Note: the PDK is modified. The flow below ran on ASAP7 with modified .lib files, in which the cells' delays, pin capacitances and power were randomly rescaled. The results are therefore not those of the original ASAP7. The other PDK files (.lef, .gds, wire RC) are unchanged.

==> config.mk <==
export PLATFORM = asap7
export DESIGN_NAME = vga_sync_decoder
export DESIGN_NICKNAME = d
export VERILOG_FILES = /design/src/rtl/vga_sync_decoder.sv
export SDC_FILE = /design/constraint.sdc
export NUM_CORES = 1
export LEC_CHECK = 0
export BC_NLDM_LIB_FILES = /design/modified/asap7sc7p5t_AO_RVT_FF_nldm_211120.lib /design/modified/asap7sc7p5t_INVBUF_RVT_FF_nldm_220122.lib /design/modified/asap7sc7p5t_OA_RVT_FF_nldm_211120.lib /design/modified/asap7sc7p5t_SIMPLE_RVT_FF_nldm_211120.lib /design/modified/asap7sc7p5t_SEQ_RVT_FF_nldm_220123.lib
export BUFFER_PORTS_ARGS = -buffer_cell BUFx2_ASAP7_75t_R
export CAP_MARGIN = 15
export CORE_ASPECT_RATIO = 0.7
export CORE_UTILIZATION = 50
export CORNER = BC
export DETAILED_ROUTE_END_ITERATION = 8
export GPL_TIMING_DRIVEN = 0
export PLACE_DENSITY_LB_ADDON = 0.05
export SLEW_MARGIN = 20
export SYNTH_ARGS = -nofsm -noshare
export SYNTH_HDL_FRONTEND = slang
export SYNTH_SLANG_ARGS = --single-unit
==> constraint.sdc <==
# times in ps, capacitances in fF
create_clock -name clk -period 400 [get_ports clk]
set_input_delay 40 -clock clk [delete_from_list [all_inputs] [get_ports clk]]
set_output_delay 40 -clock clk [all_outputs]
set_load 0.5 [all_outputs]
==> src/rtl/vga_sync_decoder.sv <==
// vga_sync_decoder
// Watches an incoming active-high hsync/vsync pair with 800x525 timing and
// rebuilds hcount/vcount/de from it. A SEARCH/LINE/FRAME/LOCKED state machine
// qualifies the stream. Timing violations seen while locked raise a one-cycle
// err pulse and bump a saturating error counter.
module vga_sync_decoder #(
    parameter int H_TOTAL      = 800,
    parameter int V_TOTAL      = 525,
    parameter int H_ACTIVE     = 640,
    parameter int V_ACTIVE     = 480,
    parameter int H_SYNC_START = 656,
    parameter int H_SYNC_LEN   = 96,
    parameter int V_SYNC_START = 490,
    parameter int V_SYNC_LEN   = 2,
    parameter int LOCK_FRAMES  = 2
) (
    input  logic       clk,
    input  logic       rst,
    input  logic       hsync_in,
    input  logic       vsync_in,
    output logic [9:0] hcount,
    output logic [9:0] vcount,
    output logic       de,
    output logic       locked,
    output logic       frame_start,
    output logic       err,
    output logic [7:0] err_count
);

    localparam logic [1:0] ST_SEARCH = 2'd0;
    localparam logic [1:0] ST_LINE   = 2'd1;
    localparam logic [1:0] ST_FRAME  = 2'd2;
    localparam logic [1:0] ST_LOCKED = 2'd3;

    localparam logic [9:0] H_LAST      = 10'(H_TOTAL - 1);
    localparam logic [9:0] V_LAST      = 10'(V_TOTAL - 1);
    localparam logic [9:0] H_ACT       = 10'(H_ACTIVE);
    localparam logic [9:0] V_ACT       = 10'(V_ACTIVE);
    localparam logic [9:0] H_SS        = 10'(H_SYNC_START);
    localparam logic [9:0] H_SE        = 10'(H_SYNC_START + H_SYNC_LEN);
    localparam logic [9:0] V_SS        = 10'(V_SYNC_START);
    localparam logic [9:0] V_SE        = 10'(V_SYNC_START + V_SYNC_LEN);
    localparam logic [7:0] GOOD_TARGET = 8'(LOCK_FRAMES);

    logic [1:0] state;
    logic [1:0] state_n;
    logic [7:0] good;
    logic [7:0] good_n;
    logic       hs_prev;
    logic       vs_prev;
    logic       hs_rise;
    logic       hs_fall;
    logic       vs_rise;
    logic       vs_fall;
    logic [9:0] p_h;
    logic [9:0] p_v;
    logic [9:0] hcount_n;
    logic [9:0] vcount_n;
    logic       h_bad;
    logic       v_at_sync;
    logic       v_at_end;
    logic       viol;
    logic       to_search;
    logic [7:0] err_count_n;

    // Edge detection against the previous sample, and the predicted position
    // of the sample being presented now (one pixel after the last reported one).
    always_comb begin
        hs_rise   = hsync_in & ~hs_prev;
        hs_fall   = ~hsync_in & hs_prev;
        vs_rise   = vsync_in & ~vs_prev;
        vs_fall   = ~vsync_in & vs_prev;
        p_h       = (hcount == H_LAST) ? 10'd0 : hcount + 10'd1;
        p_v       = vcount;
        if (p_h == 10'd0) begin
            p_v = (vcount == V_LAST) ? 10'd0 : vcount + 10'd1;
        end
        h_bad     = (hs_rise != (p_h == H_SS)) || (hs_fall && (p_h != H_SE));
        v_at_sync = (p_h == 10'd0) && (p_v == V_SS);
        v_at_end  = (p_h == 10'd0) && (p_v == V_SE);
    end

    // Lock state machine: decides the next state and the next counter values.
    always_comb begin
        state_n   = state;
        hcount_n  = hcount;
        vcount_n  = vcount;
        good_n    = good;
        viol      = 1'b0;
        to_search = 1'b0;
        case (state)
            ST_SEARCH: begin
                hcount_n = 10'd0;
                vcount_n = 10'd0;
                good_n   = 8'd0;
                if (hs_rise) begin
                    hcount_n = H_SS;
                    state_n  = ST_LINE;
                end
            end
            ST_LINE: begin
                if (h_bad) begin
                    to_search = 1'b1;
                end else begin
                    hcount_n = p_h;
                    vcount_n = 10'd0;
                    if (hs_rise) begin
                        state_n = ST_FRAME;
                    end
                end
            end
            ST_FRAME: begin
                if (h_bad) begin
                    to_search = 1'b1;
                end else if (vs_rise) begin
                    if ((p_h == 10'd0) && ((good == 8'd0) || (p_v == V_SS))) begin
                        hcount_n = p_h;
                        vcount_n = V_SS;
                        good_n   = good + 8'd1;
                        if (good_n == GOOD_TARGET) begin
                            state_n = ST_LOCKED;
                        end
                    end else begin
                        to_search = 1'b1;
                    end
                end else begin
                    hcount_n = p_h;
                    vcount_n = (good == 8'd0) ? 10'd0 : p_v;
                end
            end
            default: begin
                viol = h_bad
                    || (vs_rise && !v_at_sync)
                    || (vs_fall && !v_at_end)
                    || (v_at_sync && !vs_rise);
                if (viol) begin
                    to_search = 1'b1;
                end else begin
                    hcount_n = p_h;
                    vcount_n = p_v;
                end
            end
        endcase
        if (to_search) begin
            state_n  = ST_SEARCH;
            hcount_n = 10'd0;
            vcount_n = 10'd0;
            good_n   = 8'd0;
        end
        err_count_n = err_count;
        if (viol && (err_count != 8'hFF)) begin
            err_count_n = err_count + 8'd1;
        end
    end

    // Register state, counters and all outputs; reset clears everything.
    always_ff @(posedge clk) begin
        if (rst) begin
            state       <= ST_SEARCH;
            good        <= 8'd0;
            hs_prev     <= 1'b0;
            vs_prev     <= 1'b0;
            hcount      <= 10'd0;
            vcount      <= 10'd0;
            de          <= 1'b0;
            locked      <= 1'b0;
            frame_start <= 1'b0;
            err         <= 1'b0;
            err_count   <= 8'd0;
        end else begin
            state       <= state_n;
            good        <= good_n;
            hs_prev     <= hsync_in;
            vs_prev     <= vsync_in;
            hcount      <= hcount_n;
            vcount      <= vcount_n;
            de          <= (state_n == ST_LOCKED) && (hcount_n < H_ACT) && (vcount_n < V_ACT);
            locked      <= (state_n == ST_LOCKED);
            frame_start <= (state_n == ST_LOCKED) && (hcount_n == 10'd0) && (vcount_n == 10'd0);
            err         <= viol;
            err_count   <= err_count_n;
        end
    end

endmodule
==> asap7_excerpts/config.mk <==
# Some lines of asap7/config.mk
# The design's config.mk overrides what is set with ?=.
export DONT_USE_CELLS          = *x1p*_ASAP7* *xp*_ASAP7*
export DONT_USE_CELLS          += SDF* ICG*
export PLACE_DENSITY ?= 0.60
export MIN_ROUTING_LAYER       ?= M2
export MIN_CLK_ROUTING_LAYER   ?= M4
export MAX_ROUTING_LAYER       ?= M7
==> asap7_excerpts/tech.lef <==
# Some lines of asap7/lef/asap7_tech_1x_201209.lef
LAYER M1
  TYPE ROUTING ;
  DIRECTION VERTICAL ;
  PITCH 0.036 ;
  WIDTH 0.018 ;
END M1
LAYER M2
  TYPE ROUTING ;
  DIRECTION HORIZONTAL ;
  WIDTH 0.018 ;
  PITCH 0.045 0.036 ;
END M2
LAYER M3
  TYPE ROUTING ;
  DIRECTION VERTICAL ;
  PITCH 0.036 ;
  WIDTH 0.018 ;
END M3
LAYER M4
  TYPE ROUTING ;
  DIRECTION HORIZONTAL ;
  PITCH 0.048 ;
  WIDTH 0.024 ;
END M4
LAYER M5
  TYPE ROUTING ;
  DIRECTION VERTICAL ;
  PITCH 0.048 ;
  WIDTH 0.024 ;
END M5
LAYER M6
  TYPE ROUTING ;
  DIRECTION HORIZONTAL ;
  PITCH 0.064 ;
  WIDTH 0.032 ;
END M6
LAYER M7
  TYPE ROUTING ;
  DIRECTION VERTICAL ;
  PITCH 0.064 ;
  WIDTH 0.032 ;
  TYPE ROUTING ;
  DIRECTION VERTICAL ;
END M7
# Some lines of asap7/lef/asap7sc7p5t_28_R_1x_220121a.lef
SITE asap7sc7p5t
  CLASS CORE ;
  SIZE 0.054 BY 0.270 ;
END asap7sc7p5t
==> asap7_excerpts/setRC.tcl <==
# Some lines of asap7/setRC.tcl
# kohm/um and fF/um, for estimates until the routed wires are extracted.
set_layer_rc -layer M2 -resistance 4.62311E-02 -capacitance 1.84542E-01
set_layer_rc -layer M3 -resistance 3.63251E-02 -capacitance 1.53955E-01
set_layer_rc -layer M4 -resistance 2.03083E-02 -capacitance 1.89434E-01
set_layer_rc -layer M5 -resistance 1.93005E-02 -capacitance 1.71593E-01
set_layer_rc -layer M6 -resistance 1.18619E-02 -capacitance 1.76146E-01
set_layer_rc -layer M7 -resistance 1.25311E-02 -capacitance 1.47030E-01
set_wire_rc -signal -resistance 3.23151E-02 -capacitance 1.73323E-01
set_wire_rc -clock -resistance 5.13971E-02 -capacitance 1.44549E-01
==> asap7_excerpts/modified/cells.lib <==
/* Modified .lib (not the original ASAP7 values) */
/* An excerpt, not the whole library; the values are the modified ones that the flow read. It holds,
   for a selection of cell families, the type with the most total area after synthesis of the first
   run. It also covers part of the worst setup path after layout of the first run. Delay tables are
   given for some arcs of that path, cut to the rows and columns near its slews and loads. Of an
   arc's conditions, only those that set its delay on the path are kept. The other tables are
   samples, cut to their first index points. Units and nominal conditions, the same in each file,
   are given once. Everything else is left out. */
/* /design/modified/asap7sc7p5t_AO_RVT_FF_nldm_211120.lib (modified) */
library (asap7sc7p5t_AO_RVT_FF_nldm_211120) {
  delay_model : table_lookup;
  capacitive_load_unit (1,ff);
  leakage_power_unit : "1pW";
  time_unit : "1ps";
  voltage_unit : "1V";
  input_threshold_pct_fall : 50;
  input_threshold_pct_rise : 50;
  nom_voltage : 0.77;
  output_threshold_pct_fall : 50;
  output_threshold_pct_rise : 50;
  slew_lower_threshold_pct_fall : 10;
  slew_lower_threshold_pct_rise : 10;
  slew_upper_threshold_pct_fall : 90;
  slew_upper_threshold_pct_rise : 90;
  lu_table_template (delay_template_7x7_x1) {
    variable_1 : input_net_transition;
    variable_2 : total_output_net_capacitance;
  }
  cell (AO21x1_ASAP7_75t_R) {
    area : 0.08748;
    leakage_power () {
      value : 83.6554;
    }
    pin (Y) {
      direction : output;
      function : "(A1 * A2) + (B)";
    }
    pin (A1) {
      direction : input;
      capacitance : 0.74401;
    }
    pin (A2) {
      direction : input;
      capacitance : 0.761008;
    }
    pin (B) {
      direction : input;
      capacitance : 0.761356;
    }
  }
  cell (AO31x2_ASAP7_75t_R) {
    area : 0.23328;
    pin (Y) {
      direction : output;
      function : "(A1 * A2 * A3) + (B)";
      timing () {
        related_pin : "A1";
        timing_sense : positive_unate;
        timing_type : combinational;
        cell_rise (delay_template_7x7_x1) {
          index_1 ("10, 20, 40");
          index_2 ("1.44, 2.88, 5.76");
          values ( \
            "17.2642, 19.8941, 24.3441", \
            "19.8201, 22.4522, 26.9681", \
            "23.4752, 26.1459, 30.7384" \
          );
        }
      }
    }
    pin (A1) {
      direction : input;
      capacitance : 1.48393;
    }
    pin (A2) {
      direction : input;
      capacitance : 1.3892;
    }
    pin (A3) {
      direction : input;
      capacitance : 1.37712;
    }
    pin (B) {
      direction : input;
      capacitance : 1.19517;
    }
  }
}
/* /design/modified/asap7sc7p5t_INVBUF_RVT_FF_nldm_220122.lib (modified) */
library (asap7sc7p5t_INVBUF_RVT_FF_nldm_211120) {
  lu_table_template (delay_template_7x7_x1) {
    variable_1 : input_net_transition;
    variable_2 : total_output_net_capacitance;
  }
  cell (BUFx2_ASAP7_75t_R) {
    area : 0.0729;
    leakage_power () {
      value : 54.7965;
    }
    pin (Y) {
      direction : output;
      function : "A";
    }
    pin (A) {
      direction : input;
      capacitance : 0.490486;
    }
  }
  cell (BUFx6f_ASAP7_75t_R) {
    area : 0.1458;
    pin (Y) {
      direction : output;
      function : "A";
      timing () {
        related_pin : "A";
        timing_sense : positive_unate;
        timing_type : combinational;
        cell_rise (delay_template_7x7_x1) {
          index_1 ("5, 10, 20, 40");
          index_2 ("5.76, 11.52");
          values ( \
            "9.40116, 11.5455", \
            "10.5451, 12.6708", \
            "12.4101, 14.545", \
            "14.9805, 17.1689" \
          );
        }
      }
    }
    pin (A) {
      direction : input;
      capacitance : 1.13319;
    }
  }
  cell (INVx1_ASAP7_75t_R) {
    area : 0.04374;
    leakage_power () {
      value : 30.9854;
    }
    pin (Y) {
      direction : output;
      function : "!A";
      timing () {
        related_pin : "A";
        timing_sense : negative_unate;
        timing_type : combinational;
        cell_rise (delay_template_7x7_x1) {
          index_1 ("5, 10");
          index_2 ("0.72, 1.44, 2.88");
          values ( \
            "5.71435, 7.88715, 12.1418", \
            "7.34051, 9.73738, 13.9729" \
          );
        }
      }
    }
    pin (A) {
      direction : input;
      capacitance : 0.847808;
    }
  }
}
/* /design/modified/asap7sc7p5t_OA_RVT_FF_nldm_211120.lib (modified) */
library (asap7sc7p5t_OA_RVT_FF_nldm_211120) {
  lu_table_template (delay_template_7x7_x1) {
    variable_1 : input_net_transition;
    variable_2 : total_output_net_capacitance;
  }
  cell (OA211x2_ASAP7_75t_R) {
    area : 0.11664;
    pin (Y) {
      direction : output;
      function : "(A1 * B * C) + (A2 * B * C)";
      timing () {
        related_pin : "C";
        timing_sense : positive_unate;
        timing_type : combinational;
        when : "(A1 * A2 * B)";
        cell_fall (delay_template_7x7_x1) {
          index_1 ("5, 10, 20, 40");
          index_2 ("2.88, 5.76");
          values ( \
            "29.4471, 33.9693", \
            "30.9565, 35.4912", \
            "34.1764, 38.6963", \
            "41.1312, 45.6381" \
          );
        }
      }
    }
    pin (A1) {
      direction : input;
      capacitance : 0.660223;
    }
    pin (A2) {
      direction : input;
      capacitance : 0.695911;
    }
    pin (B) {
      direction : input;
      capacitance : 0.533161;
    }
    pin (C) {
      direction : input;
      capacitance : 0.545658;
    }
  }
  cell (OA21x2_ASAP7_75t_R) {
    area : 0.10206;
    leakage_power () {
      value : 89.9787;
    }
    pin (Y) {
      direction : output;
      function : "(A1 * B) + (A2 * B)";
    }
    pin (A1) {
      direction : input;
      capacitance : 0.754396;
    }
    pin (A2) {
      direction : input;
      capacitance : 0.791158;
    }
    pin (B) {
      direction : input;
      capacitance : 0.776312;
    }
  }
}
/* /design/modified/asap7sc7p5t_SIMPLE_RVT_FF_nldm_211120.lib (modified) */
library (asap7sc7p5t_SIMPLE_RVT_FF_nldm_250407) {
  lu_table_template (delay_template_7x7) {
    variable_1 : input_net_transition;
    variable_2 : total_output_net_capacitance;
  }
  power_lut_template (power_template_7x7) {
    variable_1 : input_transition_time;
    variable_2 : total_output_net_capacitance;
  }
  cell (AND2x2_ASAP7_75t_R) {
    area : 0.08748;
    cell_leakage_power : 63.0588;
    leakage_power () {
      value : 63.0588;
    }
    pin (Y) {
      direction : output;
      function : "(A * B)";
    }
    pin (A) {
      direction : input;
      capacitance : 0.644701;
    }
    pin (B) {
      direction : input;
      capacitance : 0.657793;
    }
  }
  cell (AND4x1_ASAP7_75t_R) {
    area : 0.10206;
    pin (Y) {
      direction : output;
      function : "(A * B * C * D)";
      timing () {
        related_pin : "B";
        timing_sense : positive_unate;
        timing_type : combinational;
        cell_rise (delay_template_7x7) {
          index_1 ("20, 40");
          index_2 ("0.72, 1.44, 2.88, 5.76");
          values ( \
            "19.0378, 21.3991, 25.3616, 32.2419", \
            "21.5817, 24.011, 28.0586, 35.0753" \
          );
        }
      }
    }
    pin (A) {
      direction : input;
      capacitance : 0.749653;
    }
    pin (B) {
      direction : input;
      capacitance : 0.699799;
    }
    pin (C) {
      direction : input;
      capacitance : 0.697807;
    }
    pin (D) {
      direction : input;
      capacitance : 0.718264;
    }
  }
  cell (NAND2x1_ASAP7_75t_R) {
    area : 0.08748;
    cell_leakage_power : 42.3532;
    leakage_power () {
      value : 42.3532;
    }
    pin (Y) {
      direction : output;
      function : "(!A) + (!B)";
      timing () {
        related_pin : "A";
        timing_sense : negative_unate;
        timing_type : combinational;
        cell_rise (delay_template_7x7) {
          index_1 ("5, 10, 20");
          index_2 ("0.72, 1.44");
          values ( \
            "6.2815, 7.90333", \
            "7.60912, 9.24064", \
            "9.95838, 11.8996" \
          );
        }
      }
      internal_power () {
        related_pin : "B";
        rise_power (power_template_7x7) {
          index_1 ("5, 10");
          index_2 ("0.72, 1.44");
          values ( \
            "0.183884, 0.201045", \
            "0.167713, 0.182602" \
          );
        }
      }
    }
    pin (A) {
      direction : input;
      capacitance : 0.949502;
    }
    pin (B) {
      direction : input;
      capacitance : 0.950884;
    }
  }
  cell (NOR2x1_ASAP7_75t_R) {
    area : 0.08748;
    cell_leakage_power : 27.9825;
    leakage_power () {
      value : 27.9825;
    }
    pin (Y) {
      direction : output;
      function : "(!A * !B)";
      timing () {
        related_pin : "A";
        timing_sense : negative_unate;
        timing_type : combinational;
        cell_rise (delay_template_7x7) {
          index_1 ("5, 10");
          index_2 ("0.72, 1.44, 2.88");
          values ( \
            "4.1873, 5.35312, 7.6333", \
            "4.93943, 6.14246, 8.43404" \
          );
        }
      }
      internal_power () {
        related_pin : "B";
        rise_power (power_template_7x7) {
          index_1 ("5, 10");
          index_2 ("0.72, 1.44, 2.88");
          values ( \
            "0.396288, 0.405447, 0.412812", \
            "0.386106, 0.393701, 0.40371" \
          );
        }
      }
    }
    pin (A) {
      direction : input;
      capacitance : 1.1766;
    }
    pin (B) {
      direction : input;
      capacitance : 1.19253;
    }
  }
  cell (OR3x1_ASAP7_75t_R) {
    area : 0.08748;
    cell_leakage_power : 54.605;
    leakage_power () {
      value : 54.605;
    }
    pin (Y) {
      direction : output;
      function : "(A) + (B) + (C)";
      timing () {
        related_pin : "C";
        timing_sense : positive_unate;
        timing_type : combinational;
        cell_rise (delay_template_7x7) {
          index_1 ("5, 10, 20, 40");
          index_2 ("0.72, 1.44, 2.88");
          values ( \
            "7.73786, 9.24221, 12.0373", \
            "8.81202, 10.3083, 13.1057", \
            "10.4649, 11.9822, 14.7951", \
            "12.6384, 14.1483, 16.9539" \
          );
        }
      }
    }
    pin (A) {
      direction : input;
      capacitance : 0.555641;
    }
    pin (B) {
      direction : input;
      capacitance : 0.521209;
    }
    pin (C) {
      direction : input;
      capacitance : 0.549328;
    }
  }
  cell (XNOR2x2_ASAP7_75t_R) {
    area : 0.16038;
    cell_leakage_power : 157.452;
    leakage_power () {
      value : 157.452;
    }
    pin (Y) {
      direction : output;
      function : "(A * B) + (!A * !B)";
      timing () {
        related_pin : "A";
        timing_sense : non_unate;
        timing_type : combinational;
        cell_rise (delay_template_7x7) {
          index_1 ("5, 10");
          index_2 ("1.44, 2.88, 5.76");
          values ( \
            "23.4309, 25.9931, 30.5931", \
            "24.7365, 27.3048, 31.9001" \
          );
        }
      }
    }
    pin (A) {
      direction : input;
      capacitance : 0.984838;
    }
    pin (B) {
      direction : input;
      capacitance : 0.923049;
    }
  }
}
/* /design/modified/asap7sc7p5t_SEQ_RVT_FF_nldm_220123.lib (modified) */
library (asap7sc7p5t_SEQ_RVT_FF_nldm_220123) {
  lu_table_template (delay_template_7x7) {
    variable_1 : input_net_transition;
    variable_2 : total_output_net_capacitance;
  }
  power_lut_template (passive_power_template_7x1) {
    variable_1 : input_transition_time;
  }
  cell (DFFHQNx1_ASAP7_75t_R) {
    area : 0.2916;
    leakage_power () {
      value : 123.572;
    }
    pin (QN) {
      direction : output;
      function : "IQN";
      timing () {
        related_pin : "CLK";
        timing_sense : non_unate;
        timing_type : rising_edge;
        cell_rise (delay_template_7x7) {
          index_1 ("5, 10, 20, 40");
          index_2 ("0.72, 1.44");
          values ( \
            "34.7675, 38.1988", \
            "36.3876, 39.7779", \
            "39.0285, 42.4618", \
            "42.8454, 46.285" \
          );
        }
      }
    }
    pin (CLK) {
      direction : input;
      capacitance : 0.642072;
      internal_power () {
        when : "(!D * !QN)";
        fall_power (passive_power_template_7x1) {
          index_1 ("5, 10");
          values ( \
            "0.401466, 0.398225" \
          );
        }
      }
    }
    pin (D) {
      direction : input;
      capacitance : 0.76426;
    }
    ff (IQN,IQNN) {
      clocked_on : "CLK";
      next_state : "!D";
    }
  }
}
(results with the modified .lib)
# Word level (Yosys, flattened, before mapping)
# Cells that the tools add are included.
# word_totals
reg_bits	44
input_bits	4
output_inout_bits	32
word_cells	108
# classes
addsub	4
order_cmp	2
n_eq_ne	15
muxes	39
n_bitwise	8
reduce_logical	29
# ops
cell	count
two-way mux 10 bit	17
one-hot mux 10 bit (3 select lines)	2
equality test 10 bit (second input constant)	3
zero test 10 bit	3
two-way mux 8 bit	3
adder 10 x 1 -> 10 bit (second input constant)	2
equality test 10 x 9 -> 1 bit (second input constant)	2
adder 8 x 1 -> 8 bit (second input constant)	2
two-way mux 2 bit	8
one-hot mux 8 bit (2 select lines)	1
logical AND 1 bit	12
less-than comparator 10 bit (second input constant)	1
less-than comparator 10 x 9 -> 1 bit (second input constant)	1
inequality test 10 bit (second input constant)	1
equality test 8 x 2 -> 1 bit (second input constant)	1
zero test 8 bit	1
inequality test 8 bit (second input constant)	1
two-way mux 1 bit	6
inequality test 2 bit (second input constant)	3
one-hot mux 2 bit (3 select lines)	1
logical OR 1 bit	5
bitwise AND 1 bit	4
equality test 2 bit (second input constant)	2
inverter 1 bit	4
9 further kinds	11

# Logic depth before layout (Yosys ltp)
# Gate-level depths: netlist of the first run.
# logic_depth
ltp_word	17
depth_mapped	15
mapped_depth_nobuf	11

# Least setup slack after synthesis of the first run
# OpenSTA, ideal clock, no wires.
# synth_path
kind	register -> register
startpoint	reg hcount[4]
endpoint	reg frame_start
setup_ps	15.7
arrival_ps	319.9
required_ps	384.3
slack_ps	64.4
stages_incl_launch_ff	14
path_buffers	2
period_less_slack_ps	335.6
path_cell_list	DFFHQNx1 > BUFx6f > OR5x1 > BUFx6f > AOI211x1 > AO21x1 > AO21x2 > XNOR2x1 > AO31x2 > AO21x1 > OA211x2 > AND5x2 > AO31x2 > AND5x2
# synth_via
elab_chain_cells	17
word_cells_on_any_way	56
cone_classes	add/sub (1); eq/ne (7); mux (29); reduce/logical (19)
# synth_lines
item	line	source
start: declaration	21	output logic [9:0] hcount,
start signal: assignment	175	hcount <= hcount_n;
adder 10 x 1 -> 10 bit / equality test 10 bit (equally long branches)	73	p_h = (hcount == H_LAST) ? 10'd0 : hcount + 10'd1;
two-way mux 10 bit	73	
zero test 10 bit	n/a	
two-way mux 10 bit	75	if (p_h == 10'd0) begin
equality test 10 x 9 -> 1 bit	79, 116	
logical AND 1 bit	79	v_at_sync = (p_h == 10'd0) && (p_v == V_SS);
zero test 1 bit	133	|| (vs_rise && !v_at_sync)
logical AND 1 bit	133	
logical OR 1 bit	133	
logical OR 1 bit	134	|| (vs_fall && !v_at_end)
logical OR 1 bit	135	|| (v_at_sync && !vs_rise);
two-way mux 10 bit / two-way mux 1 bit (equally long branches)	136	if (viol) begin
one-hot mux 10 bit (3 select lines) / one-hot mux 1 bit (3 select lines) (equally long branches)	91	case (state)
two-way mux 10 bit / two-way mux 2 bit (equally long branches)	144	if (to_search) begin
zero test 10 bit / equality test 2 bit (equally long branches)	179	frame_start <= (state_n == ST_LOCKED) && (hcount_n == 10'd0) && (vcount_n == 10'd0);
logical AND 1 bit	179	
logical AND 1 bit (*)	179	
end signal: assignment	179	
end: declaration	25	output logic frame_start,
# Mark *: on every way between the ends. The rest lies on a longest branch, timed or not.
# A chain may end at the register's enable or synchronous reset.

# Final worst setup path of the first run
# layout_path
startpoint	reg hcount[7]
endpoint	reg frame_start
# Same word-level chain as after synthesis.

# Use of the excerpt's cells after synthesis of the first run
# synth_cells_by_type
lib_cell	count	total_area_um2
DFFHQNx1	44	12.830
NOR2x1	39	3.412
NAND2x1	34	2.974
OA21x2	29	2.960
AO21x1	31	2.712
INVx1	50	2.187
OR3x1	25	2.187
AND2x2	23	2.012
OA211x2	11	1.283
BUFx2	16	1.166
XNOR2x2	6	0.962
AND4x1	9	0.919
BUFx6f	5	0.729
AO31x2	2	0.467
types not in the excerpt (29)	129	15.440
all cells	453	52.240

# Worst setup path after layout of the first run, arc by arc
# Extracted parasitics: loads include the wires, and delays are computed at the effective capacitance, not at the whole load.
# layout_launch
kind	register -> register
launch_clk_at_ps	31.2
# layout_path_arcs
lib_cell	pins	edges	wire_delay_in_ps	input_slew_ps	load_cap_fF	arc_delay_ps	out_arrival_ps
DFFHQNx1	CLK to QN	rise to rise	0.0	15.2	1.25	40.2	71.4
BUFx6f	A to Y	rise to rise	0.1	16.4	9.04	12.3	83.8
OR3x1	C to Y	rise to rise	0.8	10.3	1.15	9.7	94.4
BUFx6f	A to Y	rise to rise	0.0	6.7	6.13	9.4	103.9
AOI211x1	A2 to Y	rise to fall	1.3	8.3	12.10	58.4	163.5
AO21x1	A1 to Y	fall to fall	2.7	126.2	1.60	38.0	204.2
OA211x2	C to Y	fall to fall	0.1	14.1	2.93	32.1	236.4
AO21x1	A1 to Y	fall to fall	0.6	15.2	2.20	22.0	259.0
AND3x2	B to Y	fall to fall	0.1	15.1	3.55	15.1	274.2
AO32x1	A2 to Y	fall to fall	0.4	10.4	1.27	24.0	298.6
AOI211x1	A2 to Y	fall to rise	0.1	11.7	3.45	21.7	320.4
AND4x1	B to Y	rise to rise	0.6	39.9	1.60	24.4	345.3
AO31x2	A1 to Y	rise to rise	0.1	13.4	1.27	17.8	363.3
AND5x2	E to Y	rise to rise	0.1	10.0	0.86	23.8	387.1
# layout_path_end
arrival_ps	387.2
required_ps	424.2
slack_ps	36.9

(results with the modified .lib)
==> results of run 1 <==
## synth_stat cells (all sizes together)
library cell	number	share of area, %
AND5	3	1.3
XNOR2	8	2.5
AOI211	7	2.3
OR2	19	3.2
AND4	9	1.8
AOI22	1	0.28
OAI22	3	0.84
OA211	11	2.5
NAND2	35	6.0
OA21	29	5.7
DFFHQN	44	25
OA31	1	0.42
AO31	2	0.89
BUF	29	5.2
AO221	5	1.4
AO32	2	0.45
OAI21	6	1.3
NAND3	2	0.61
AND2	23	3.9
AO22	3	0.75
AND3	23	3.9
OR5	4	0.89
OA22	5	1.4
AO21	32	5.4
AOI21	11	2.5
INV	50	4.2
NOR2	39	6.5
OR3	26	4.4
NOR3	5	1.5
AO211	1	0.45
OR4	15	3.0
## power groups by stage
stage	Sequential [mW]	Combinational, mW	Clock [mW]
floorplan	0.0965	0.0399	0
global placement	0.0965	0.0461	0
detailed placement	0.0965	0.0463	0
CTS	0.0933	0.0465	0.100
global route	0.0933	0.0485	0.104
finish	0.0932	0.0467	0.0987
## flip-flops by register name, summed over array words and instances (netlist names)
| name | count |
|---|---|
| vcount | 10 |
| err_count | 8 |
| vs_prev | 1 |
| hs_prev | 1 |
| err | 1 |
| hcount | 10 |
| frame_start | 1 |
| de | 1 |
| state | 2 |
| locked | 1 |
| good | 8 |
## layer usage
layer	track usage (%)	share of wire [%]
M7	0	0
M6	0	0
M3	16.5	44
M4	2.51	9.0
M2	24.4	46
M5	1.44	1.7
## metrics by stage
step | area (µm²) | setup WS [ps]
2_1_floorplan | 52.2 | 64.4
3_3_place_gp | 56.5 | 35.9
3_5_place_dp | 56.5 | 37.8
4_1_cts | 57.5 | 40.9
5_1_grt | 57.5 | 28.4
6_report | 57.5 | 36.9
## critical path: stages (launching register included)
cell      delay (ps)
DFFHQNx1          40
BUFx6f            12
OR3x1             10
BUFx6f             9
AOI211x1          58
AO21x1            38
OA211x2           32
AO21x1            22
AND3x2            15
AO32x1            24
AOI211x1          22
AND4x1            24
AO31x2            18
AND5x2            24
## worst max path at each step
stage                             endpoint                  from  depth (start not counted)  slack [ps]
floorplan           frame_start$_SDFF_PP0_  hcount[4]$_SDFF_PP0_                         13          64
global placement    frame_start$_SDFF_PP0_  hcount[7]$_SDFF_PP0_                         13          36
detailed placement  frame_start$_SDFF_PP0_  hcount[7]$_SDFF_PP0_                         13          38
CTS                 frame_start$_SDFF_PP0_  hcount[7]$_SDFF_PP0_                         13          41
global route        frame_start$_SDFF_PP0_  hcount[7]$_SDFF_PP0_                         13          28
finish              frame_start$_SDFF_PP0_  hcount[7]$_SDFF_PP0_                         13          37
## final cells by class
cell class                      count  area (µm²)  share of cell area [%]
Multi-Input combinational cell    330        34.5                    60.0
Tap cell                           62        1.81                    3.14
Clock inverter                      1      0.0729                   0.127
Clock buffer                        7       0.948                    1.65
Buffer                             29        2.71                    4.71
Inverter                           50        2.19                    3.80
Sequential cell                    44        12.8                    22.3
Timing Repair Buffer               34        2.48                    4.31
## logic make-up (layout without fill, tap and decap cells)
group	Yosys count	count (layout)	synth area share (%)
XOR/XNOR	8	8	2.51
AO/OA/AOI/OAI	119	119	26.5
buffers and inverters	79	121	9.38
AND/OR/NAND/NOR	203	203	37.0
flip-flops	44	44	24.6
==> metrics.cfg, run 1 <==
[synthesis]
syn_nets = 457
synth_cell_types = 43
synth_warnings = 1
ys_seq_area_share_pct = 24.6
syn_area_um2 = 52.2
syn_area_per_cell_um2 = 0.115
synthCells = 453
ys_seq_elements = 44

[worst_hold_path]
holdPathEnd = vs_prev$_SDFF_PP0_
min_from = vsync_in
hold_path_class = in2reg
hold_path_depth = 2

[sta]
min_period_ps = 363
slew_violations = 0
timing.hold.ws_ps = 16.7
setup_tns_ps = 0
worst_pin_slew_ps = 126
fmax_ghz = 2.75
hold_viol = 0
finalCritPeriodShare_pct = 90.8
rsz0062_at_grt = false
fin_skew_ps = 3.55
setup_viol = 0
slew-limit-headroom_pct = 60.5

[clocking]
post_cts_resized = 0
cts.sinks = 44
cts_buffers = 5
clockBufferDepth = 2
hold_buffers = 0
clock_latency_ps = 33
cts_tree = built
htree_levels = 2
clkTransAtPathRegs_ps = 17
cts_root_buf = BUFx4
cts_setup_buffers = 0

[pwr]
power.internal_mw = 0.141
switching_share_pct = 41.0
p_sw_mw = 0.0979
irDropWorstVdd_mv = 1.95
power_leakage_nw = 30.4
combinationalPowerShare_pct = 19.6
clockPowerShare_pct = 41.3
p_total_mw = 0.239
seq_power_share_pct = 39.1
power.density_mw_per_mm2 = 4150

[floorplan]
core_area_um2 = 102
initial_utilization_pct = 51.4
dieHeight_um = 10.6
row_count = 31
die_area_um2 = 150
dieWidth_um = 14.2
io-pin-count = 36

[cells_and_area]
num_antenna_cells = 0
fillers = 575
nets = 498
utilization_pct = 56.6
drive_above_1_share_pct = 35.6
mostFrequentLayoutCells = INVx1, BUFx2, DFFHQNx1
areaGrowthSynthToFinish_pct = 10.2
fin_cells = 557

[global_route]
overflow = 0
grt_pass1_wl_um = 1760
first_global_vias = 3637
track_usage_pct = 9.21
grt_max_degree = 14

[route]
drc_errors = 0
ant_nets = 0
viasPerCell = 7.41
drt_pass1_iterations = 4
drt_iter0_markers = 120
vias = 4129
wl_m2_um = 512
drt-total-wl_um = 1130
wl_per_cell_um = 2.02
wl_m4_um = 101
route.m3.wl_um = 491

[flow_run]
drv_cap = 0

[setup_path]
r2r_slack_ps = 37
crit_path_end_kind = flip-flop
crit_type = reg2reg
r2r-end = frame_start$_SDFF_PP0_
cp_max_fo = 10
cp-start-kind = flip-flop
rr_startpoint = hcount[7]$_SDFF_PP0_
critical_path_required_ps = 424
critPathArrivalTime_ps = 387
rr_worst_depth = 13

[placed_design]
hpwl_um = 882
dp_cells = 549
routabilityCongestion = 0.571
portBuffers = 34

[run_status]
status = completed

No activity file was read; power rests on OpenSTA's default activity.
==> run 2, diff against run 1 <==
--- a/config.mk
+++ b/config.mk
@@ -14,6 +14,7 @@
 export DETAILED_ROUTE_END_ITERATION = 8
 export GPL_TIMING_DRIVEN = 0
 export PLACE_DENSITY_LB_ADDON = 0.05
+export REMOVE_ABC_BUFFERS = 1
 export SLEW_MARGIN = 20
 export SYNTH_ARGS = -nofsm -noshare
 export SYNTH_HDL_FRONTEND = slang
(results with the modified .lib)
==> run 2 against run 1 <==
Against the previous run: setup slack got worse by 15 ps; sequential cell count did not move; final cell count fell by 4.7%; largest cell class unchanged; highest routed layer unchanged.
==> metrics.cfg, run 2 (same netlist as run 1, synthesis figures left out) <==
[sta]
min_period_ps = 378  ; was 363 ps
fin_skew_ps = 2.43  ; was 3.55 ps
worst_pin_slew_ps = 122  ; was 126 ps
slew-limit-headroom_pct = 62.0  ; was 60.5%
final.setup.worst_slack_ps = 21.9  ; was 36.9 ps
slew_violations = 0  ; unchanged
fmax_ghz = 2.64  ; was 2.75 GHz
setup_tns_ps = 0  ; unchanged
timing.hold.ws_ps = 16.4  ; was 16.7 ps
rsz0062_at_grt = false  ; unchanged
setup_viol = 0  ; unchanged
finalCritPeriodShare_pct = 94.5  ; was 90.8%
hold_viol = 0  ; unchanged

[cells_and_area]
areaGrowthSynthToFinish_pct = 5.05  ; was 10.2%
num_antenna_cells = 0  ; unchanged
utilization_pct = 54.0  ; was 56.6%
mostFrequentLayoutCells = INVx1, DFFHQNx1, NOR2x1  ; was INVx1, BUFx2, DFFHQNx1
drive_above_1_share_pct = 32.0  ; was 35.6%
largestRegisters = hcount: 10 flops, vcount: 10 flops  ; unchanged
layout_commonest_cell = INVx1
nets = 474  ; was 498

[setup_path]
cp-start-kind = flip-flop  ; unchanged
critPathArrivalTime_ps = 408  ; was 387 ps
rr_startpoint = hcount[4]$_SDFF_PP0_  ; was hcount[7]$_SDFF_PP0_
rr_worst_depth = 11  ; was 13
crit_end = frame_start$_SDFF_PP0_  ; unchanged
r2r-end = frame_start$_SDFF_PP0_  ; unchanged
cp-startpoint = hcount[4]$_SDFF_PP0_  ; was hcount[7]$_SDFF_PP0_
crit_path_end_kind = flip-flop  ; unchanged
r2r_slack_ps = 22  ; was 37 ps
crit_type = reg2reg  ; unchanged
critical_path_required_ps = 430  ; was 424 ps
cp_max_fo = 14  ; was 10

[floorplan]
die_area_um2 = 150  ; unchanged
io-pin-count = 36  ; unchanged
core_area_um2 = 102  ; unchanged
dieWidth_um = 14.2  ; unchanged
row_count = 31  ; unchanged
initial_utilization_pct = 51.4  ; unchanged
dieHeight_um = 10.6  ; unchanged

[route]
viasPerCell = 7.65  ; was 7.41
wl_m4_um = 129  ; was 101 µm
drt_iter0_markers = 95  ; was 120
wl_m2_um = 504  ; was 512 µm
wl_per_cell_um = 2.13  ; was 2.02 µm
vias = 4061  ; was 4129
drt-total-wl_um = 1130  ; about the same
drt_pass1_iterations = 4  ; unchanged
drc_errors = 0  ; unchanged
route.m3.wl_um = 472  ; was 491 µm
ant_nets = 0  ; unchanged

[placed_design]
pre_cts_slack_ps = 3.22  ; was 37.8 ps
hpwl_um = 856  ; was 882 µm
portBuffers = 35  ; was 34
routabilityCongestion = 0.569  ; was 0.571

[clocking]
cts_tree = built  ; unchanged
htree_levels = 2  ; unchanged
cts_buffers = 5  ; unchanged
post_cts_resized = 0  ; unchanged
cts.sinks = 44  ; unchanged
hold_buffers = 0  ; unchanged
cts_setup_buffers = 0  ; unchanged
clockBufferDepth = 2  ; unchanged
cts_root_buf = BUFx4  ; unchanged
clock_latency_ps = 32  ; was 33 ps
clkTransAtPathRegs_ps = 16  ; was 17 ps

[flow_run]
drv_cap = 0  ; unchanged

[pwr]
irDropWorstVdd_mv = 1.45  ; was 1.95 mV
power_leakage_nw = 27.9  ; was 30.4 nW
power.density_mw_per_mm2 = 3980  ; was 4150 mW/mm²

[global_route]
grt_max_degree = 16  ; was 14
track_usage_pct = 9.22  ; was 9.21%
first_global_vias = 3513  ; was 3637
grt_pass1_wl_um = 1740  ; was 1760 µm
overflow = 0  ; unchanged

[worst_hold_path]
hold_path_depth = 2  ; unchanged
hold_path_class = in2reg  ; unchanged

[run_status]
status = completed  ; unchanged

run 2: critical path, cell delays in order, from the launching register on:
cell and delay (ps):
DFFHQNx1 57, OR5x1 48, AO211x2 40, OR4x1 23
AO21x2 26, XNOR2x1 26, OR4x1 40, AO22x1 28
OA21x2 15, OA211x2 30, AO31x2 17, AND5x2 17
run 2: through the flow:
stage	power [mW]	cells	cell area, µm²
floorplan	0.133	424	49.5
global placement	0.140	521	53.9
detailed placement	0.140	521	53.9
CTS	0.220	527	54.5
global route	0.227	531	54.9
finish	0.218	531	54.9
run 2: report_power, final:
part	switching [mW]	total, mW	internal, mW	leakage (nW)
registers	0.00412	0.0963	0.0922	5.93
clock network	0.0624	0.0805	0.0181	0.286
logic	0.0292	0.0414	0.0121	21.7
total	0.0958	0.218	0.122	27.9
run 2: worst min path at each step:
stage / start / to / slack (ps)
final: vsync_in / vs_prev$_SDFF_PP0_ / 16
after global routing: vsync_in / vs_prev$_SDFF_PP0_ / 16
after CTS: vsync_in / vs_prev$_SDFF_PP0_ / 16
after detailed placement: err_count[7]$_SDFFE_PP0P_ / err_count[7]$_SDFFE_PP0P_ / 42
after global placement: err_count[7]$_SDFFE_PP0P_ / err_count[7]$_SDFFE_PP0P_ / 42
after floorplan: rst / hcount[4]$_SDFF_PP0_ / 34
run 2: layout make-up:
| class | instances | area, µm² |
|---|---|---|
| multi-input combinational | 330 | 34.5 |
| clock inverter | 1 | 0.0729 |
| clock buffer | 5 | 0.510 |
| inverter | 50 | 2.19 |
| timing repair buffer | 39 | 2.96 |
| tap | 62 | 1.81 |
| sequential | 44 | 12.8 |
| fill | 577 | 46.8 |
run 2: per-layer routing:
metal  vias to the layer above  track usage (%)  part of all wire, %
M7                           -                0                    0
M6                           0                0                    0
M5                           0             1.78                  1.9
M4                          28             2.73                   11
M3                         256             15.6                   42
M2                        2177             25.0                   45
M1                        1600                -                    -
==> run 3, diff against run 2 <==
--- a/config.mk
+++ b/config.mk
@@ -5,12 +5,14 @@
 export SDC_FILE = /design/constraint.sdc
 export NUM_CORES = 1
 export LEC_CHECK = 0
+export ABC_AREA = 1
 export BC_NLDM_LIB_FILES = /design/modified/asap7sc7p5t_AO_RVT_FF_nldm_211120.lib /design/modified/asap7sc7p5t_INVBUF_RVT_FF_nldm_220122.lib /design/modified/asap7sc7p5t_OA_RVT_FF_nldm_211120.lib /design/modified/asap7sc7p5t_SIMPLE_RVT_FF_nldm_211120.lib /design/modified/asap7sc7p5t_SEQ_RVT_FF_nldm_220123.lib
 export BUFFER_PORTS_ARGS = -buffer_cell BUFx2_ASAP7_75t_R
 export CAP_MARGIN = 15
 export CORE_ASPECT_RATIO = 0.7
 export CORE_UTILIZATION = 50
 export CORNER = BC
+export CTS_BUF_LIST = BUFx4_ASAP7_75t_R BUFx8_ASAP7_75t_R
 export DETAILED_ROUTE_END_ITERATION = 8
 export GPL_TIMING_DRIVEN = 0
 export PLACE_DENSITY_LB_ADDON = 0.05
(results with the modified .lib)
==> run 3 against run 2 <==
Against the previous run: sequential share of layout area is 3.6 points lower; synthesized area is 18% higher; count of clock-buffer cells in the layout stayed put; via count is 2.9% higher; critical path depth is 7 higher; final cell count is 18% higher; register-to-register slack better by 59 ps; clock skew is 0.85 ps higher; setup slack better by 59 ps; maximum frequency is 19% higher; global-route usage is 0.18 points lower; design area is 18% higher.
==> metrics.cfg, run 3 <==
[run_status]
status = completed  ; unchanged

[cells_and_area]
mostFrequentLayoutCells = NOR2x1, INVx1, NAND2x1, DFFHQNx1, BUFx2  ; was INVx1, DFFHQNx1, NOR2x1
num_antenna_cells = 0  ; unchanged
nets = 564  ; was 474
areaGrowthSynthToFinish_pct = 5.35  ; was 5.05%
drive_above_1_share_pct = 28.3  ; was 32.0%
layout_commonest_cell = NOR2x1  ; was INVx1
largestRegisters = hcount: 10 flops, vcount: 10 flops  ; unchanged
utilization_pct = 53.4  ; was 54.0%
fillers = 690  ; was 577

[route]
drt_iter0_markers = 64  ; was 95
wl_m2_um = 598  ; was 504 µm
route.m3.wl_um = 525  ; was 472 µm
wl_per_cell_um = 1.97  ; was 2.13 µm
vias = 4177  ; was 4061
drt_pass1_iterations = 3  ; was 4
wl_m4_um = 91  ; was 129 µm
ant_nets = 0  ; unchanged
viasPerCell = 6.64  ; was 7.65
drc_errors = 0  ; unchanged
drt-total-wl_um = 1240  ; was 1130 µm

[setup_path]
rr_worst_depth = 18  ; was 11
cp-startpoint = hcount[8]$_SDFF_PP0_  ; was hcount[4]$_SDFF_PP0_
crit_path_end_kind = flip-flop  ; unchanged
r2r-end = vcount[7]$_SDFF_PP0_  ; was frame_start$_SDFF_PP0_
cp-start-kind = flip-flop  ; unchanged
critical_path_required_ps = 425  ; was 430 ps
cp_max_fo = 13  ; was 14
crit_type = reg2reg  ; unchanged
rr_startpoint = hcount[8]$_SDFF_PP0_  ; was hcount[4]$_SDFF_PP0_
critPathArrivalTime_ps = 344  ; was 408 ps
r2r_slack_ps = 81  ; was 22 ps

[placed_design]
pre_cts_slack_ps = 81.2  ; was 3.22 ps
portBuffers = 35  ; unchanged
routabilityCongestion = 0.592  ; was 0.569
hpwl_um = 1000  ; was 856 µm

[clocking]
cts_setup_buffers = 0  ; unchanged
htree_levels = 2  ; unchanged
clkTransAtPathRegs_ps = 18  ; was 16 ps
cts.sinks = 44  ; unchanged
clockBufferDepth = 2  ; unchanged
hold_buffers = 0  ; unchanged
post_cts_resized = 0  ; unchanged
clock_latency_ps = 33  ; was 32 ps
cts_tree = built  ; unchanged
cts_buffers = 5  ; unchanged
cts_root_buf = BUFx4  ; unchanged

[global_route]
track_usage_pct = 9.03  ; was 9.22%
grt_pass1_wl_um = 1930  ; was 1740 µm
first_global_vias = 3840  ; was 3513
grt_max_degree = 19  ; was 16
overflow = 0  ; unchanged

[synthesis]
synthTopCellsByArea = NOR2x1, DFFHQNx1, NOR3x1  ; was DFFHQNx1, NOR2x1, NAND2x1
yosysTopAreaCellShare_pct = 23.0  ; was 24.6%
synth_most_common_cell = NOR2x1  ; was INVx1
syn_area_um2 = 61.6  ; was 52.2 µm²
synth_top_area_cell = NOR2x1  ; was DFFHQNx1
synth_common_cells = NOR2x1, INVx1, DFFHQNx1, NAND2x1, AND2x2  ; was INVx1, DFFHQNx1, NOR2x1, NAND2x1, AO21x1
syn_area_per_cell_um2 = 0.114  ; was 0.115 µm²
synthArstFlopShare_pct = 0  ; unchanged
synthCells = 540  ; was 453
synth_cell_types = 37  ; was 43
ys_seq_elements = 44  ; unchanged
ys.flop_type = DFFHQNx1  ; unchanged
synth_warnings = 1  ; unchanged
ys_seq_area_share_pct = 20.8  ; was 24.6%

[sta]
finalCritPeriodShare_pct = 79.7  ; was 94.5%
hold_viol = 0  ; unchanged
fin_skew_ps = 3.28  ; was 2.43 ps
min_period_ps = 319  ; was 378 ps
setup_viol = 0  ; unchanged
worst_pin_slew_ps = 132  ; was 122 ps
fmax_ghz = 3.14  ; was 2.64 GHz
rsz0062_at_grt = false  ; unchanged
final.setup.worst_slack_ps = 81.3  ; was 21.9 ps
slew_violations = 0  ; unchanged
timing.hold.ws_ps = 12.1  ; was 16.4 ps
setup_tns_ps = 0  ; unchanged
slew-limit-headroom_pct = 58.7  ; was 62.0%

[pwr]
seq_power_share_pct = 40.0  ; was 44.2%
switching_share_pct = 48.6  ; was 43.9%
power.internal_mw = 0.125  ; was 0.122 mW
irDropWorstVdd_mv = 1.68  ; was 1.45 mV
p_sw_mw = 0.118  ; was 0.0958 mW
power.density_mw_per_mm2 = 3760  ; was 3980 mW/mm²
clockPowerShare_pct = 36.9  ; about the same
power_leakage_nw = 29.5  ; was 27.9 nW
combinationalPowerShare_pct = 23.1  ; was 19.0%
p_total_mw = 0.244  ; was 0.218 mW

[floorplan]
die_area_um2 = 172  ; was 150 µm²
core_area_um2 = 121  ; was 102 µm²
dieHeight_um = 11.3  ; was 10.6 µm
dieWidth_um = 15.3  ; was 14.2 µm
io-pin-count = 36  ; unchanged
initial_utilization_pct = 50.7  ; was 51.4%
row_count = 34  ; was 31

[worst_hold_path]
hold_path_depth = 2  ; unchanged
min_from = vsync_in  ; unchanged
holdPathEnd = vs_prev$_SDFF_PP0_  ; unchanged
hold_path_class = in2reg  ; unchanged

[flow_run]
drv_cap = 0  ; unchanged

run 3: cell types whose count changed after synthesis, sizes merged, moves of 11 or more:
cell	delta
OR3	-25
OR2	-15
AO21	-12
NAND2	+23
OA21	-15
NOR2	+148
OA211	-11
INV	+16
NOR3	+23
run 3: metrics by stage:
step                cells  area (µm²)
floorplan             518        59.6
global placement      621        64.1
detailed placement    621        64.1
CTS                   629        64.9
global route          629        64.9
finish                629        64.9
run 3: worst max-delay path, stage by stage (launching register included):
cell      delay (ps)
DFFHQNx1          80
NOR3x1            20
NAND2x2           10
NOR2x2            10
NOR2x2            14
NOR2x2            12
NOR2x1            10
NOR2x2             9
NOR2x2             6
NAND2x2            8
NOR3x2            10
NOR3x2            11
NOR2x2            17
NOR2x2            12
INVx4             10
NAND2x2           14
NOR2x2            17
INVx3             19
NOR2x1             7
run 3: kinds of logic after synthesis:
logic type                after synthesis  share of synthesized area, %
buffers and inverters                  88                          8.64
and+or+nand+nor                       346                          59.0
AOI/OAI and AO/OA                      49                          8.15
xor gates and xnor gates               13                          3.41
DFF                                    44                          20.8
run 3: routing by layer:
layer  vias to the layer above  part of all wire (%)  GRT usage (%)
M7                           -                     0              0
M6                           0                 0.081              0
M5                           2                   1.9           1.59
M4                          34                   7.3           2.28
M3                         181                    42           15.8
M2                        2256                    48           24.4
M1                        1704                     -              -
run 3: worst max path at each step:
stage	end	slack [ps]	depth (start not counted)
after floorplan	frame_start$_SDFF_PP0_	112	20
after global placement	vcount[5]$_SDFF_PP0_	82	18
after detailed placement	vcount[6]$_SDFF_PP0_	81	18
after CTS	vcount[4]$_SDFF_PP0_	85	18
after global routing	vcount[5]$_SDFF_PP0_	69	18
final	vcount[7]$_SDFF_PP0_	81	18
run 3: cell type report:
cell class                      instances  area, µm²  share of cell area, %
Sequential cell                        44       12.8                   19.8
Inverter                               66       3.35                   5.17
Clock inverter                          3      0.219                  0.337
Timing Repair Buffer                   35       2.55                   3.93
Clock buffer                            5      0.510                  0.787
Tap cell                               68       1.98                   3.06
Multi-Input combinational cell        408       43.4                   66.9
run 3: power groups by stage:
stage / sequential [mW] / combinational [mW] / clock (mW)
final: 0.0976 / 0.0563 / 0.0901
after floorplan: 0.100 / 0.0478 / 0
after global placement: 0.101 / 0.0560 / 0
after detailed placement: 0.101 / 0.0561 / 0
after CTS: 0.0978 / 0.0563 / 0.0911
after global routing: 0.0978 / 0.0587 / 0.0948
